<file path="src/rtl/cpu_sequencer.sv">
// cpu_sequencer: multi-cycle control FSM for the 64-bit simple CPU.
// Each instruction goes through FETCH, DECODE, EXEC and WB. The sequencer handshakes with
// instruction and data memory, and pulses the PC update and register-file write enables
// once per retired instruction. A SYSTEM opcode halts the core. A memory handshake that
// waits too long for ready moves the core to ERROR. Single-step mode is supported.
//
// Ports:
//   clk, rst_n                  clock; synchronous active-low reset
//   start, step_mode            run control (start is level-sampled in IDLE)
//   imem_req/ready/rdata        instruction fetch handshake
//   dmem_req/ready              data access handshake for loads and stores
//   instr                       instruction register
//   alu_zero, ctrl_branch       branch resolution inputs, used in WB
//   pc_update, branch_taken     PC enable pulse and PC select
//   rf_we                       register-file write enable pulse
//   state, retired              debug state and retired-instruction count
//   halted, error               sticky status (absorbing states)
module cpu_sequencer #(
  parameter int unsigned TIMEOUT  = 16,
  parameter int unsigned RETIRE_W = 32
) (
  input  logic                clk,
  input  logic                rst_n,
  input  logic                start,
  input  logic                step_mode,
  output logic                imem_req,
  input  logic                imem_ready,
  input  logic [31:0]         imem_rdata,
  output logic                dmem_req,
  input  logic                dmem_ready,
  output logic [31:0]         instr,
  input  logic                alu_zero,
  input  logic                ctrl_branch,
  output logic                pc_update,
  output logic                branch_taken,
  output logic                rf_we,
  output logic [2:0]          state,
  output logic [RETIRE_W-1:0] retired,
  output logic                halted,
  output logic                error
);

  localparam int unsigned CntW = $clog2(TIMEOUT + 1);
  localparam logic [CntW-1:0] WaitLast = CntW'(TIMEOUT - 1);

  localparam logic [6:0] OpLoad   = 7'b0000011;
  localparam logic [6:0] OpStore  = 7'b0100011;
  localparam logic [6:0] OpBranch = 7'b1100011;
  localparam logic [6:0] OpSystem = 7'b1110011;

  typedef enum logic [2:0] {
    StIdle   = 3'd0,
    StFetch  = 3'd1,
    StDecode = 3'd2,
    StExec   = 3'd3,
    StWb     = 3'd4,
    StHalt   = 3'd5,
    StError  = 3'd6
  } state_e;

  state_e                state_q;
  logic [31:0]           instr_q;
  logic [RETIRE_W-1:0]   retired_q;
  logic [CntW-1:0]       wait_q;

  logic [6:0] opcode;
  logic       is_mem;
  logic       writes_rd;

  assign opcode    = instr_q[6:0];
  assign is_mem    = (opcode == OpLoad) || (opcode == OpStore);
  assign writes_rd = (opcode != OpStore) && (opcode != OpBranch) && (instr_q[11:7] != 5'd0);

  always_ff @(posedge clk) begin
    if (!rst_n) begin
      state_q   <= StIdle;
      instr_q   <= '0;
      retired_q <= '0;
      wait_q    <= '0;
    end else begin
      case (state_q)
        StIdle: begin
          if (start) state_q <= StFetch;
        end
        StFetch: begin
          if (imem_ready) begin
            instr_q <= imem_rdata;
            wait_q  <= '0;
            state_q <= StDecode;
          end else if (wait_q == WaitLast) begin
            wait_q  <= '0;
            state_q <= StError;
          end else begin
            wait_q <= wait_q + CntW'(1);
          end
        end
        StDecode: begin
          state_q <= (opcode == OpSystem) ? StHalt : StExec;
        end
        StExec: begin
          // Non-memory ops spend a single cycle here. Loads and stores wait for dmem_ready
          // and use the same timeout as a fetch.
          if (!is_mem || dmem_ready) begin
            wait_q  <= '0;
            state_q <= StWb;
          end else if (wait_q == WaitLast) begin
            wait_q  <= '0;
            state_q <= StError;
          end else begin
            wait_q <= wait_q + CntW'(1);
          end
        end
        StWb: begin
          retired_q <= retired_q + RETIRE_W'(1);
          state_q   <= step_mode ? StIdle : StFetch;
        end
        StHalt, StError: ;
        default: state_q <= StIdle;
      endcase
    end
  end

  // Outputs decode directly from the state register. branch_taken follows the live
  // branch inputs because they are resolved during WB itself.
  assign imem_req     = (state_q == StFetch);
  assign dmem_req     = (state_q == StExec) && is_mem;
  assign pc_update    = (state_q == StWb);
  assign branch_taken = (state_q == StWb) && ctrl_branch && alu_zero;
  assign rf_we        = (state_q == StWb) && writes_rd;
  assign halted       = (state_q == StHalt);
  assign error        = (state_q == StError);
  assign state        = state_q;
  assign instr        = instr_q;
  assign retired      = retired_q;

endmodule

</file>
<file path="config.mk">
export PLATFORM = ihp-sg13g2
export DESIGN_NAME = cpu_sequencer
export DESIGN_NICKNAME = d
export VERILOG_FILES = /design/src/rtl/cpu_sequencer.sv
export SDC_FILE = /design/constraint.sdc
export NUM_CORES = 1
export LEC_CHECK = 0
export ABC_AREA = 1
export CAP_MARGIN = 20
export CELL_PAD_IN_SITES_DETAIL_PLACEMENT = 1
export CELL_PAD_IN_SITES_GLOBAL_PLACEMENT = 1
export CORE_AREA = 20 20 139 142
export CTS_BUF_LIST = sg13g2_buf_4
export DETAILED_ROUTE_END_ITERATION = 8
export DIE_AREA = 0 0 159 162
export DONT_BUFFER_PORTS = 1
export PLACE_DENSITY_LB_ADDON = 0.1
export SLEW_MARGIN = 10
export SYNTH_ARGS = -nofsm -noshare
export SYNTH_HDL_FRONTEND = slang
export SYNTH_SLANG_ARGS = --single-unit
</file>
<file path="constraint.sdc">
create_clock -name clk -period 4.3 [get_ports clk]
set_clock_uncertainty 0.2 [all_clocks]
set_input_delay 0.86 -clock clk [delete_from_list [all_inputs] [get_ports clk]]
set_output_delay 0.86 -clock clk [all_outputs]
set_load 0.05 [all_outputs]
</file>
<file path="ihp-sg13g2_excerpts/config.mk">
# From ihp-sg13g2/config.mk (excerpt)
# A value set with ?= is a default, which the design's own settings replace.
export DONT_USE_CELLS += \
sg13g2_lgcp_1 \
sg13g2_sighold \
sg13g2_slgcp_1 \
sg13g2_dfrbp_2
export CORE_MARGIN ?= 17.5
export PLACE_DENSITY ?= 0.65
export MIN_ROUTING_LAYER    ?= Metal2
export MAX_ROUTING_LAYER    ?= Metal5
</file>
<file path="ihp-sg13g2_excerpts/tech.lef">
# From ihp-sg13g2/lef/sg13g2_tech.lef (excerpt)
LAYER Metal1
  TYPE ROUTING ;
  DIRECTION HORIZONTAL ;
  PITCH 0.42 ;
  WIDTH 0.16 ;
END Metal1
LAYER Metal2
  TYPE ROUTING ;
  DIRECTION VERTICAL ;
  PITCH 0.48 ;
  WIDTH 0.20 ;
END Metal2
LAYER Metal3
  TYPE ROUTING ;
  DIRECTION HORIZONTAL ;
  PITCH 0.42 ;
  WIDTH 0.20 ;
END Metal3
LAYER Metal4
  TYPE ROUTING ;
  DIRECTION VERTICAL ;
  PITCH 0.48 ;
  WIDTH 0.20 ;
END Metal4
LAYER Metal5
  TYPE ROUTING ;
  DIRECTION HORIZONTAL ;
  PITCH 0.42 ;
  WIDTH 0.20 ;
END Metal5
# From ihp-sg13g2/lef/sg13g2_stdcell.lef (excerpt)
SITE CoreSite
  CLASS CORE ;
  SIZE 0.48 BY 3.78 ;
END CoreSite
</file>
<file path="ihp-sg13g2_excerpts/setRC.tcl">
# From ihp-sg13g2/setRC.tcl (excerpt)
# Resistance in kohm and capacitance in pF, per um of wire. Final timing uses extracted values instead.
set_layer_rc -layer Metal2 -resistance 2.53519E-03 -capacitance 1.69121E-04
set_layer_rc -layer Metal3 -resistance 1.54329E-03 -capacitance 1.82832E-04
set_layer_rc -layer Metal4 -resistance 6.31424E-04 -capacitance 1.66454E-04
set_layer_rc -layer Metal5 -resistance 6.84051E-04 -capacitance 8.57431E-05
set_wire_rc -signal -resistance 2.07259E-03 -capacitance 1.73072E-04
set_wire_rc -clock -resistance 2.48603E-03 -capacitance 1.44812E-04
</file>
<file path="ihp-sg13g2_excerpts/cells.lib">
/* An excerpt, not the whole library; the values are those that the flow read. Cells: for some kinds
   of gate, the type with the most instances after synthesis of the first run. Some cells of the
   worst setup path after synthesis of the first run are included. Delay tables are given for some
   arcs of that path, cut to the rows and columns near its slews and loads. Of an arc's conditions,
   only those that set its delay on the path are kept. The other tables are samples, cut to their
   first index points. Everything else is left out. */
/* ihp-sg13g2/lib/sg13g2_stdcell_typ_1p20V_25C.lib */
library (sg13g2_stdcell_typ_1p20V_25C) {
  delay_model : table_lookup;
  capacitive_load_unit (1,pf);
  leakage_power_unit : "1pW";
  time_unit : "1ns";
  voltage_unit : "1V";
  input_threshold_pct_fall : 50;
  input_threshold_pct_rise : 50;
  nom_temperature : 25;
  nom_voltage : 1.2;
  output_threshold_pct_fall : 50;
  output_threshold_pct_rise : 50;
  slew_lower_threshold_pct_fall : 20;
  slew_lower_threshold_pct_rise : 20;
  slew_upper_threshold_pct_fall : 80;
  slew_upper_threshold_pct_rise : 80;
  operating_conditions (sg13g2_stdcell_typ_1p20V_25C) {
    process : 1;
    temperature : 25;
    voltage : 1.2;
  }
  lu_table_template (TIMING_DELAY_7x7ds1) {
    variable_1 : input_net_transition;
    variable_2 : total_output_net_capacitance;
  }
  power_lut_template (passive_POWER_7x1ds1) {
    variable_1 : input_transition_time;
  }
  cell (sg13g2_a221oi_1) {
    area : 14.5152;
    pin (Y) {
      direction : "output";
      function : "!((A1*A2)+(B1*B2)+C1)";
      timing () {
        related_pin : "C1";
        timing_sense : negative_unate;
        timing_type : combinational;
        when : "(!A1 * !A2 * B1 * !B2)";
        cell_rise (TIMING_DELAY_7x7ds1) {
          index_1 ("0.0966, 0.174, 0.3294");
          index_2 ("0.039, 0.0648");
          values ( \
            "0.37449, 0.563122", \
            "0.406441, 0.594483", \
            "0.473468, 0.66322" \
          );
        }
      }
    }
    pin (A1) {
      direction : "input";
      capacitance : 0.00296655;
      rise_capacitance : 0.00294125;
      fall_capacitance : 0.00299185;
    }
    pin (A2) {
      direction : "input";
      capacitance : 0.00300247;
      rise_capacitance : 0.00305076;
      fall_capacitance : 0.00295419;
    }
    pin (B1) {
      direction : "input";
      capacitance : 0.00292453;
      rise_capacitance : 0.00291621;
      fall_capacitance : 0.00293285;
    }
    pin (B2) {
      direction : "input";
      capacitance : 0.00302059;
      rise_capacitance : 0.00308525;
      fall_capacitance : 0.00295594;
    }
    pin (C1) {
      direction : "input";
      capacitance : 0.0028559;
      rise_capacitance : 0.00293337;
      fall_capacitance : 0.00277843;
    }
  }
  cell (sg13g2_dfrbpq_1) {
    area : 48.9888;
    cell_leakage_power : 510.516;
    pin (Q) {
      direction : "output";
      function : "IQ";
      timing () {
        related_pin : "CLK";
        timing_sense : non_unate;
        timing_type : rising_edge;
        cell_rise (TIMING_DELAY_7x7ds1) {
          index_1 ("0.0186, 0.0966, 0.174");
          index_2 ("0.039, 0.0648, 0.108, 0.18");
          values ( \
            "0.264872, 0.336742, 0.456284, 0.655461", \
            "0.303134, 0.374646, 0.494267, 0.693571", \
            "0.328671, 0.400172, 0.519756, 0.718981" \
          );
        }
      }
    }
    pin (CLK) {
      direction : "input";
      capacitance : 0.00276968;
      rise_capacitance : 0.00296935;
      fall_capacitance : 0.00253673;
      internal_power () {
        rise_power (passive_POWER_7x1ds1) {
          index_1 ("0.0186, 0.0966");
          values ( \
            "0.0110468, 0.0106605" \
          );
        }
      }
    }
    pin (D) {
      direction : "input";
      capacitance : 0.00141962;
      rise_capacitance : 0.00140953;
      fall_capacitance : 0.00142972;
    }
    pin (RESET_B) {
      direction : "input";
      capacitance : 0.00508666;
      rise_capacitance : 0.00509659;
      fall_capacitance : 0.00507838;
    }
    ff (IQ,IQN) {
      clear : "RESET_B'";
      clocked_on : "CLK";
      next_state : "D";
    }
  }
  cell (sg13g2_inv_1) {
    area : 5.4432;
    cell_leakage_power : 63.0032;
    pin (Y) {
      direction : "output";
      function : "!(A)";
      timing () {
        related_pin : "A";
        timing_sense : negative_unate;
        timing_type : combinational;
        cell_fall (TIMING_DELAY_7x7ds1) {
          index_1 ("0.3294, 0.6408, 1.263");
          index_2 ("0.001, 0.0234");
          values ( \
            "0.0639681, 0.20284", \
            "0.0825663, 0.278092", \
            "0.10692, 0.382434" \
          );
        }
      }
    }
    pin (A) {
      direction : "input";
      capacitance : 0.00286745;
      rise_capacitance : 0.0029192;
      fall_capacitance : 0.00281571;
    }
  }
  cell (sg13g2_inv_4) {
    area : 10.8864;
    pin (Y) {
      direction : "output";
      function : "!(A)";
      timing () {
        related_pin : "A";
        timing_sense : negative_unate;
        timing_type : combinational;
        cell_fall (TIMING_DELAY_7x7ds1) {
          index_1 ("0.174, 0.3294");
          index_2 ("0.001, 0.0936");
          values ( \
            "0.0399339, 0.151627", \
            "0.0498548, 0.202455" \
          );
        }
      }
    }
    pin (A) {
      direction : "input";
      capacitance : 0.0112211;
      rise_capacitance : 0.0114223;
      fall_capacitance : 0.0110198;
    }
  }
  cell (sg13g2_nor2_1) {
    area : 7.2576;
    cell_leakage_power : 82.9235;
    pin (Y) {
      direction : "output";
      function : "!(A+B)";
    }
    pin (A) {
      direction : "input";
      capacitance : 0.00304068;
      rise_capacitance : 0.00301218;
      fall_capacitance : 0.00306918;
    }
    pin (B) {
      direction : "input";
      capacitance : 0.00291906;
      rise_capacitance : 0.00299277;
      fall_capacitance : 0.00284534;
    }
  }
  cell (sg13g2_nor3_2) {
    area : 16.3296;
    pin (Y) {
      direction : "output";
      function : "!(A+B+C)";
      timing () {
        related_pin : "C";
        timing_sense : negative_unate;
        timing_type : combinational;
        cell_rise (TIMING_DELAY_7x7ds1) {
          index_1 ("0.0186, 0.0966, 0.174");
          index_2 ("0.0468, 0.078, 0.1296");
          values ( \
            "0.253526, 0.390759, 0.617562", \
            "0.282839, 0.420789, 0.648393", \
            "0.313448, 0.451341, 0.678827" \
          );
        }
      }
    }
    pin (A) {
      direction : "input";
      capacitance : 0.00575969;
      rise_capacitance : 0.00569391;
      fall_capacitance : 0.00582547;
    }
    pin (B) {
      direction : "input";
      capacitance : 0.0057518;
      rise_capacitance : 0.00575015;
      fall_capacitance : 0.00575344;
    }
    pin (C) {
      direction : "input";
      capacitance : 0.00557185;
      rise_capacitance : 0.00574315;
      fall_capacitance : 0.00540054;
    }
  }
}
</file>
**Word-level counts from Yosys, hierarchy flattened**

Index checks and enable logic that the tools add are counted.

- Bitwise gates (word level): 1
- Multiplexer cells: 11
- Equality and inequality tests: 13
- Reduce and logical (&&, ||, !) cells: 15
- $add $sub $neg: 2

Operator list:

| cell | number |
|---|---|
| 32-bit by 1-bit adder with 32-bit output, second input constant | 1 |
| 3-bit one-hot mux with 6 select lines | 1 |
| 3-bit 2-to-1 mux | 5 |
| 5-bit 2-to-1 mux | 3 |
| 5-bit one-hot mux with 2 select lines | 1 |
| 3-bit == test, second input constant | 3 |
| 7-bit by 2-bit == test with 1-bit output, second input constant | 1 |
| 7-bit by 6-bit == test with 1-bit output, second input constant | 1 |
| 7-bit == test, second input constant | 1 |
| 7-bit by 6-bit inequality test with 1-bit output, second input constant | 1 |
| 7-bit inequality test, second input constant | 1 |
| 3-bit by 2-bit == test with 1-bit output, second input constant | 2 |
| 1-bit logical AND | 6 |
| 5-bit by 1-bit adder with 5-bit output, second input constant | 1 |
| 5-bit by 4-bit == test with 1-bit output, second input constant | 1 |
| 5-bit nonzero test | 1 |
| 2-bit AND reduction | 2 |
| 3-bit by 1-bit == test with 1-bit output, second input constant | 1 |
| 3-bit zero test | 1 |
| 1-bit logical OR | 2 |
| 2-bit inequality test, second input constant | 1 |
| 2-bit nonzero test | 1 |
| 2-bit OR reduction | 1 |
| 1-bit zero test | 1 |
| 2 further kinds | 2 |

- Input bits: 40
- Register bits after elaboration: 72
- Output and inout bits: 74
- Word-level logic and storage cells: 46

**Longest topological paths before layout**

Gate-level depths: netlist of the first run.

- Word-level depth: 6
- Gate-level depth with buffers: 11
- Mapped depth without buffers: 11

**Worst setup path after synthesis of the first run**

No wires, ideal clock.

- Path kind: register to output
- Start point: register state_q[2], in the netlist state[2]
- End point: output port rf_we
- Path slack: 1.883 ns
- Path buffers: 0
- Stages on the path, launching flop included: 5
- Arrival time: 1.357 ns
- Required time: 3.240 ns
- Cells stage by stage: dfrbpq_1 inv_4 nor3_2 inv_1 a221oi_1

- Cells in the longest elaborated chain, start to end: 2

RTL lines:

| element | RTL line | text |
|---|---|---|
| from (decl) | 61 | `state_e state_q;` |
| from (signal assigned) | 76 | `state_q <= StIdle;` |
| from (signal assigned) | 83 | `if (start) state_q <= StFetch;` |
| from (signal assigned) | 89 | `state_q <= StDecode;` |
| 3-bit == test | -- |  |
| named net pc_update | 34 | `output logic pc_update,` |
| 1-bit logical AND | 129 | `assign rf_we = (state_q == StWb) && writes_rd;` |
| to (decl) | 36 | `output logic rf_we,` |

The timed path passes the listed nets, and every way through them passes these cells.

**Final worst setup path of the first run**

Ends and elaborated chain as after synthesis.

**Use of the excerpt's cells after synthesis of the first run**

Instances and area:

| cell type | number | area (um2) |
|---|---|---|
| inv_1 | 78 | 424.6 |
| dfrbpq_1 | 72 | 3527.2 |
| nor2_1 | 46 | 333.8 |
| nor3_2 | 6 | 98.0 |
| a221oi_1 | 2 | 29.0 |
| inv_4 | 1 | 10.9 |
| other types (17) | 200 | 1765.3 |
| total | 405 | 6188.8 |

**Slew, load and delay along the worst setup path after synthesis of the first run**

No wires, ideal clock.

- Path kind: register to output
- Clock arrival at the launching flip-flop: 0.0000 ns

Arc by arc:

| cell type | arc | edge in and out | slew at the input (ns) | fanout | load capacitance (pF) | arc delay (ns) | output arrival (ns) |
|---|---|---|---|---|---|---|---|
| dfrbpq_1 | CLK -> Q | rise -> rise | 0.0000 | 5 | 0.0704 | 0.3432 | 0.3432 |
| inv_4 | A -> Y | rise -> fall | 0.2916 | 3 | 0.0113 | 0.0633 | 0.4065 |
| nor3_2 | C -> Y | fall -> rise | 0.0508 | 6 | 0.0646 | 0.3442 | 0.7508 |
| inv_1 | A -> Y | rise -> fall | 0.4364 | 4 | 0.0115 | 0.1449 | 0.8956 |
| a221oi_1 | C1 -> Y | fall -> rise | 0.1114 | 1 | 0.0500 | 0.4610 | 1.3566 |

- Arrival time: 1.3566 ns
- Required time: 3.2400 ns
- Path slack: 1.8834 ns

==> results.md, run 1 <==
* Net Sw Frac at 18.28%
* Relative slew slack at 70.31%
* Outcome: finished with violations
* GRT Residual Overflow at 0
* FMAX at 341.1 MHz
* Worst skew pair latency at 0.28 ns
* Top-area cell type share of the netlist area at 56.99%
* Crit start category: register
* Setup bufs post-CTS at 0
* Num rows at 31
* R2R Setup Slk at 1.67 ns
* ANT cells at 0
* Failing checks: max-fanout violations
* Largest net degree at the start of global routing at 46
* Vias per cell at 5.365
* Largest family of logic cells by synthesized area: simple AND/OR/NAND/NOR gates
* # IOs at 114
* Post-synthesis cell area at 6189 um2
* DR iter-0 viols at 110
* Sequential cell area fraction in the yosys report at 56.99%
* Combinational power share at 3.8%
* Final Slew Violations at 0
* H-tree depth at 4
* First-pass GRT wire length at 20040 um
* Hold_ws at 0.08241 ns
* Syn. warnings at 1
* Largest area contributor in the netlist: dfrbpq_1
* Die W at 159 um
* Reg-to-Reg Start: state[0]
* Clock-pin slew on the worst setup and hold paths at 0.04 ns
* Post-synthesis mux area share at 0%
* Vias in the first global route at 2931
* Required @ worst endpoint at 3.24 ns
* Share of power burned in registers at 73.5%
* R2R Path End: instr[21]
* XOR/XNOR Fraction of Synth Area at 0%
* Post-CTS Resized at 0
* Crit path kind: register to primary output
* Lkg Pwr at 397.7 nW
* Worst Hold Class: register to register
* Sinks on the clock net at 72
* Final core utilization at 50.35%
* Final cell count without fillers at 501
* GRT Total Usage at 6.963%
* Max-Cap Viols at 0
* Worst path arrival time at 1.87 ns
* Final cycle utilization of the critical path at 68.18%
* Max VDD drop at 2.598 mV
* Clock power frac at 22.8%
* Root Driver: buf_4
* Die area at 25760 um2
* Detailed Place HPWL at 10270 um
* Area growth from synthesis to layout at 13.02%
* Worst Setup End Kind: primary output
* Core area at 13890 um2
* CTS tree: built
* Starting density of the core at 44.55%
* Max-fanout violation count at 1
* #FFs+latches synth at 72
* Post-synthesis simple-gate area fraction at 21.20%
* Die H at 162 um
* Area contributors post-synth: dfrbpq_1 (57%), inv_1 (6.9%), a21oi_1 (6.6%)
* Setup Total Neg Slack at 0 ns
* Layout Nets at 535
* Unique masters post-synth at 23
* Min Clock Period, post-route at 2.932 ns
* Net Sw Power at 0.0002463 W
* PwrDens at 192.6 nW/um2
* Dpl cells at 476
* Compound-cell area share of the yosys netlist at 12.90%
* Fin. Hold Viols at 0
* Internal power at 0.001101 W
* Share of layout cells above drive strength 1 at 5.190%
* Reg2Reg Depth at 12
* Clock buffer depth at 2
* DRC at 0
* Antenna Nets Post-Route at 0
* Via count at 2688
* Worst-Margin Slew at 0.7446 ns
* WL final at 12680 um
* Initial antenna violation count at 0
* RSZ-0062 raised after global routing: false
* Crit path to: rf_we
* Initial DRT Pass Iterations at 4
* Placer congestion estimate at 0.5576
* Critical path origin: state[2]
* Final Power at 0.001347 W
* Post-synthesis cell count at 405
* Largest fanout on the critical path at 6
* Drt wl/cell at 25.31 um
* Cts bufs inserted at 17
* Hold-fix buffers, CTS at 0
* Setup violators final at 0
* N_taps at 0
* Syn_area_per_cell at 15.28 um2
* Fillers at 1008
* I/O Buffers at 0
==> power groups by stage <==
stage	clock, W	sequential (W)	combinational (W)
2_1_floorplan	0	0.000995	0.0000428
3_3_place_gp	0	0.00100	0.0000476
3_5_place_dp	0	0.00100	0.0000498
4_1_cts	0.000320	0.000991	0.0000501
5_1_grt	0.000342	0.000992	0.0000596
6_report	0.000307	0.000990	0.0000507
==> area by class of cell <==
type	instances	area [um2]	area share, %
inverter	80	442.7	6.329
clock buffer	17	246.8	3.528
sequential	72	3527	50.43
timing repair buffer	14	101.6	1.453
multi-input combinational	238	2110	30.17
tie	72	522.5	7.471
clock inverter	8	43.55	0.6226
==> logic make-up (layout without fill, tap and decap cells) <==
| kind of cell | after synthesis | in the layout |
|---|---|---|
| other | 1 | 72 |
| and+or+nand+nor | 152 | 152 |
| buffers and inverters | 94 | 119 |
| DFF | 72 | 72 |
| AOI/OAI and AO/OA | 86 | 86 |
==> synth_stat cells, drive strengths merged <==
cell type / n
dfrbpq: 72
nand2b: 2
a21o: 1
nor2: 47
nor3: 39
a22oi: 2
o21ai: 36
nand3b: 1
nor4: 1
nor2b: 14
nand4: 9
a21oi: 45
tiehi: 1
buf: 14
inv: 80
nand3: 8
a221oi: 2
nand2: 30
and3: 1
==> metrics by stage <==
step / instance area, um2 / setup WS, ns
2_1_floorplan: 6704 / 1.883
3_3_place_gp: 6704 / 1.678
3_5_place_dp: 6704 / 1.622
4_1_cts: 6995 / 1.285
5_1_grt: 6995 / 1.208
6_report: 6995 / 1.368
==> worst min path at each step <==
stage               from         to  slack (ns)  cells after the start
2_1_floorplan  wait_q[4]  wait_q[4]        0.06                      1
3_3_place_gp   wait_q[4]  wait_q[4]        0.07                      1
3_5_place_dp   wait_q[4]  wait_q[4]        0.07                      1
4_1_cts        wait_q[4]  wait_q[4]        0.09                      1
5_1_grt        wait_q[4]  wait_q[4]         0.1                      1
6_report       wait_q[4]  wait_q[4]        0.08                      1
==> worst max-delay path: stages, from the launching register on <==
cell and delay (ns):
dfrbpq_1 0.39, inv_4 0.07, nor3_2 0.40, inv_1 0.20, a221oi_1 0.53
==> registers in the layout, indices dropped and copies added (netlist names) <==
name	flops
instr	32
retired	32
state	3
wait_q	5
==> per-layer routing <==
layer	track usage, %	vias up	share of wire (%)	wire length (um)
Metal3	11.09	19	46	5787
Metal4	0	0	0.71	90
Metal1	-	1475	-	-
Metal5	0	-	0	0
Metal2	17.58	1194	54	6803
==> layout by cell type, fill, tap and decap left out <==
cell type,netlist,final
nor4_1,1,1
inv_1,78,86
a221oi_1,2,2
nor2b_1,14,14
inv_2,1,1
nand2b_1,2,2
a22oi_1,2,2
buf_1,14,14
nor2_2,1,1
a21o_1,1,1
a21oi_1,45,45
nor2_1,46,46
o21ai_1,36,36
and3_1,1,1
dfrbpq_1,72,72
buf_4,0,17
nand3_1,8,8
nor3_1,33,33
nor3_2,6,6
tiehi,1,72
nand4_1,9,9
nand3b_1,1,1
nand2_1,30,30
inv_4,1,1
Note: power is estimated with default switching activity, not from simulation.
==> run 2: changes to the inputs <==
--- a/config.mk
+++ b/config.mk
@@ -9,10 +9,10 @@
 export CAP_MARGIN = 20
 export CELL_PAD_IN_SITES_DETAIL_PLACEMENT = 1
 export CELL_PAD_IN_SITES_GLOBAL_PLACEMENT = 1
-export CORE_AREA = 20 20 139 142
+export CORE_AREA = 20 20 140 143
 export CTS_BUF_LIST = sg13g2_buf_4
 export DETAILED_ROUTE_END_ITERATION = 8
-export DIE_AREA = 0 0 159 162
+export DIE_AREA = 0 0 160 163
 export DONT_BUFFER_PORTS = 1
 export PLACE_DENSITY_LB_ADDON = 0.1
 export SLEW_MARGIN = 10
==> constraint.sdc (replaced) <==
create_clock -name clk -period 2.5 [get_ports clk]
set_clock_uncertainty 0.2 [all_clocks]
set_input_delay 0.5 -clock clk [delete_from_list [all_inputs] [get_ports clk]]
set_output_delay 0.5 -clock clk [all_outputs]
set_load 0.05 [all_outputs]
==> run 2 against run 1 <==
Against the previous run: the run still ends with max-fanout violations unresolved; cell count increased by 1.6%; via count increased by 1.7%; clock power increased by 73%; design area increased by 0.88%; power increased by 72%; register-to-register slack got worse by 1.3 ns; count of clock-buffer cells in the layout unchanged; critical path depth increased by 3; critical path type unchanged; largest cell class unchanged; highest routed layer unchanged.
==> results.md, run 2 (synthesized netlist as in run 1, its figures left out) <==
* Outcome: finished with violations (unchanged)
* Failing checks: max-fanout violations (unchanged)
* # IOs at 114 (unchanged)
* Area growth from synthesis to layout at 14.01% (was 13.02%)
* H-tree depth at 4 (unchanged)
* Setup Total Neg Slack at 0 ns (unchanged)
* DRC at 0 (unchanged)
* Worst setup margin at 0.2638 ns (was 1.368 ns)
* Crit path kind: register to primary output (unchanged)
* ANT cells at 0 (unchanged)
* Hold path depth at 1 (unchanged)
* Max-fanout violation count at 1 (unchanged)
* Worst Setup End Kind: primary output (unchanged)
* Cts bufs inserted at 17 (unchanged)
* Die H at 163 um (was 162 um)
* Final core utilization at 50.38% (was 50.35%)
* Setup violators final at 0 (unchanged)
* GRT Total Usage at 6.897% (was 6.963%)
* DR iter-0 viols at 142 (was 110)
* WL final at 12890 um (was 12680 um)
* Reg2Reg Depth at 11 (was 12)
* Place WS at 0.4259 ns (was 1.622 ns)
* R2R Path End: retired[31] (was instr[21])
* CTS tree: built (unchanged)
* Setup bufs post-CTS at 0 (unchanged)
* Die area at 26080 um2 (was 25760 um2)
* Fillers at 1003 (was 1008)
* Largest net degree at the start of global routing at 46 (unchanged)
* Drt wl/cell at 25.32 um (was 25.31 um)
* Root Driver: buf_4 (unchanged)
* Worst skew pair latency at 0.28 ns (about the same)
* FMAX at 447.2 MHz
* Crit start category: register (unchanged)
* R2R Setup Slk at 0.41 ns (was 1.67 ns)
* Required @ worst endpoint at 1.80 ns (was 3.24 ns)
* Share of layout cells above drive strength 1 at 5.501% (was 5.190%)
* Hold Path End: wait_q[4] (unchanged)
* Worst Hold Class: register to register (unchanged)
* Die W at 160 um (was 159 um)
* GRT Residual Overflow at 0 (unchanged)
* Worst path arrival time at 1.54 ns (was 1.87 ns)
* Final cycle utilization of the critical path at 89.45%
* Min Clock Period, post-route at 2.236 ns
* Clock buffer depth at 2 (unchanged)
* Relative slew slack at 81.84% (was 70.31%)
* Layout Nets at 543 (was 535)
* Antenna Nets Post-Route at 0 (unchanged)
* Hold-fix buffers, CTS at 0 (unchanged)
* Fin. Hold Viols at 0 (unchanged)
* Largest fanout on the critical path at 6 (unchanged)
* Core area at 14010 um2 (was 13890 um2)
* Via count at 2733 (was 2688)
* Num rows at 31 (unchanged)
* Sinks on the clock net at 72 (unchanged)
* Placer congestion estimate at 0.5411 (was 0.5576)
* Final Slew Violations at 0 (unchanged)
* Initial DRT Pass Iterations at 4 (unchanged)
* Clock-pin slew on the worst setup and hold paths at 0.04 ns (about the same)
* Lkg Pwr at 403.1 nW (was 397.7 nW)
* Detailed Place HPWL at 10390 um (was 10270 um)
* Worst-Margin Slew at 0.4553 ns (was 0.7446 ns)
* Vias per cell at 5.369 (was 5.365)
* N_taps at 0 (unchanged)
* I/O Buffers at 0 (unchanged)
* Commonest non-fill, non-tap cell in the layout: inv_1 (unchanged)
* Max VDD drop at 3.144 mV (was 2.598 mV)
* Starting density of the core at 44.19% (was 44.55%)
* PwrDens at 329.1 nW/um2 (was 192.6 nW/um2)
* Hold_ws at 0.08035 ns (was 0.08241 ns)
* Most frequent cells in the layout: inv_1 (86), tiehi (72), dfrbpq_1 (71), nor2_1 (46), a21oi_1 (45) (was inv_1 (86), dfrbpq_1 (72), tiehi (72), nor2_1 (46), a21oi_1 (45))
* Design area at 7056 um2 (was 6995 um2)
* RSZ-0062 raised after global routing: false (unchanged)
* Hold wc startpoint: wait_q[4] (unchanged)
* Reg-to-Reg Start: retired[19] (was state[0])
* Initial antenna violation count at 0 (unchanged)
* Vias in the first global route at 2919 (was 2931)
* First-pass GRT wire length at 19990 um (was 20040 um)
* Max-Cap Viols at 0 (unchanged)
* Placed Area at 6764 um2 (was 6704 um2)
## run 2: changes by cell type in the layout (fill, tap and decap cells not counted), sizes merged
cell / before / now
buf: 31 / 39
## run 2: report_power, final
group | internal [W] | switching (W) | total, W
logic | 0.0000275 | 0.0000673 | 0.0000948
clock network | 0.000257 | 0.000273 | 0.000531
registers | 0.00161 | 0.0000865 | 0.00170
total | 0.00189 | 0.000427 | 0.00232
## run 2: worst max-delay path: stages (launching register included)
cell      delay, ns
dfrbpq_1       0.21
buf_1          0.27
inv_1          0.10
nor2_1         0.07
inv_1          0.11
nor2_1         0.11
nor2b_1        0.13
buf_1          0.26
## run 2: layout make-up
cell class / count / area [um2] / area share [%]
flip-flops and latches: 72 / 3529 / 50.01
multi-input cells: 238 / 2110 / 29.90
tie cells: 72 / 522.5 / 7.406
inverters: 80 / 442.7 / 6.274
clock buffers: 17 / 246.8 / 3.497
repair buffers: 22 / 161.5 / 2.289
clock inverters: 8 / 43.55 / 0.6171
## run 2: repair_timing
item | 4_1_cts | 5_1_grt
resized for setup | 0 | 1
setup endpoints to repair | 0 | 1
hold endpoints to repair | 0 | 0
## run 2: worst max-delay path by stage
stage	endpoint	slack [ns]	start
floorplan	rf_we	0.44	state[2]
global route	dmem_req	0.07	state[0]
detailed placement	instr[0]	0.43	state[0]
global placement	rf_we	0.45	state[2]
CTS	rf_we	0.10	state[2]
finish	dmem_req	0.26	state[0]
## run 2: routing by layer
| metal | routed length, um | vias to the layer above | GRT usage (%) |
|---|---|---|---|
| Metal2 | 6766 | 1217 | 17.40 |
| Metal1 | - | 1494 | - |
| Metal4 | 146 | 0 | 0 |
| Metal5 | 0 | - | 0 |
| Metal3 | 5977 | 22 | 11.00 |
## run 2: stage by stage
step                      instances  total power, W
after detailed placement        484        0.001812
after global routing            509        0.002412
after CTS                       509        0.002349
after global placement          484        0.001808
after floorplan                 476        0.001784
final                           509        0.002322
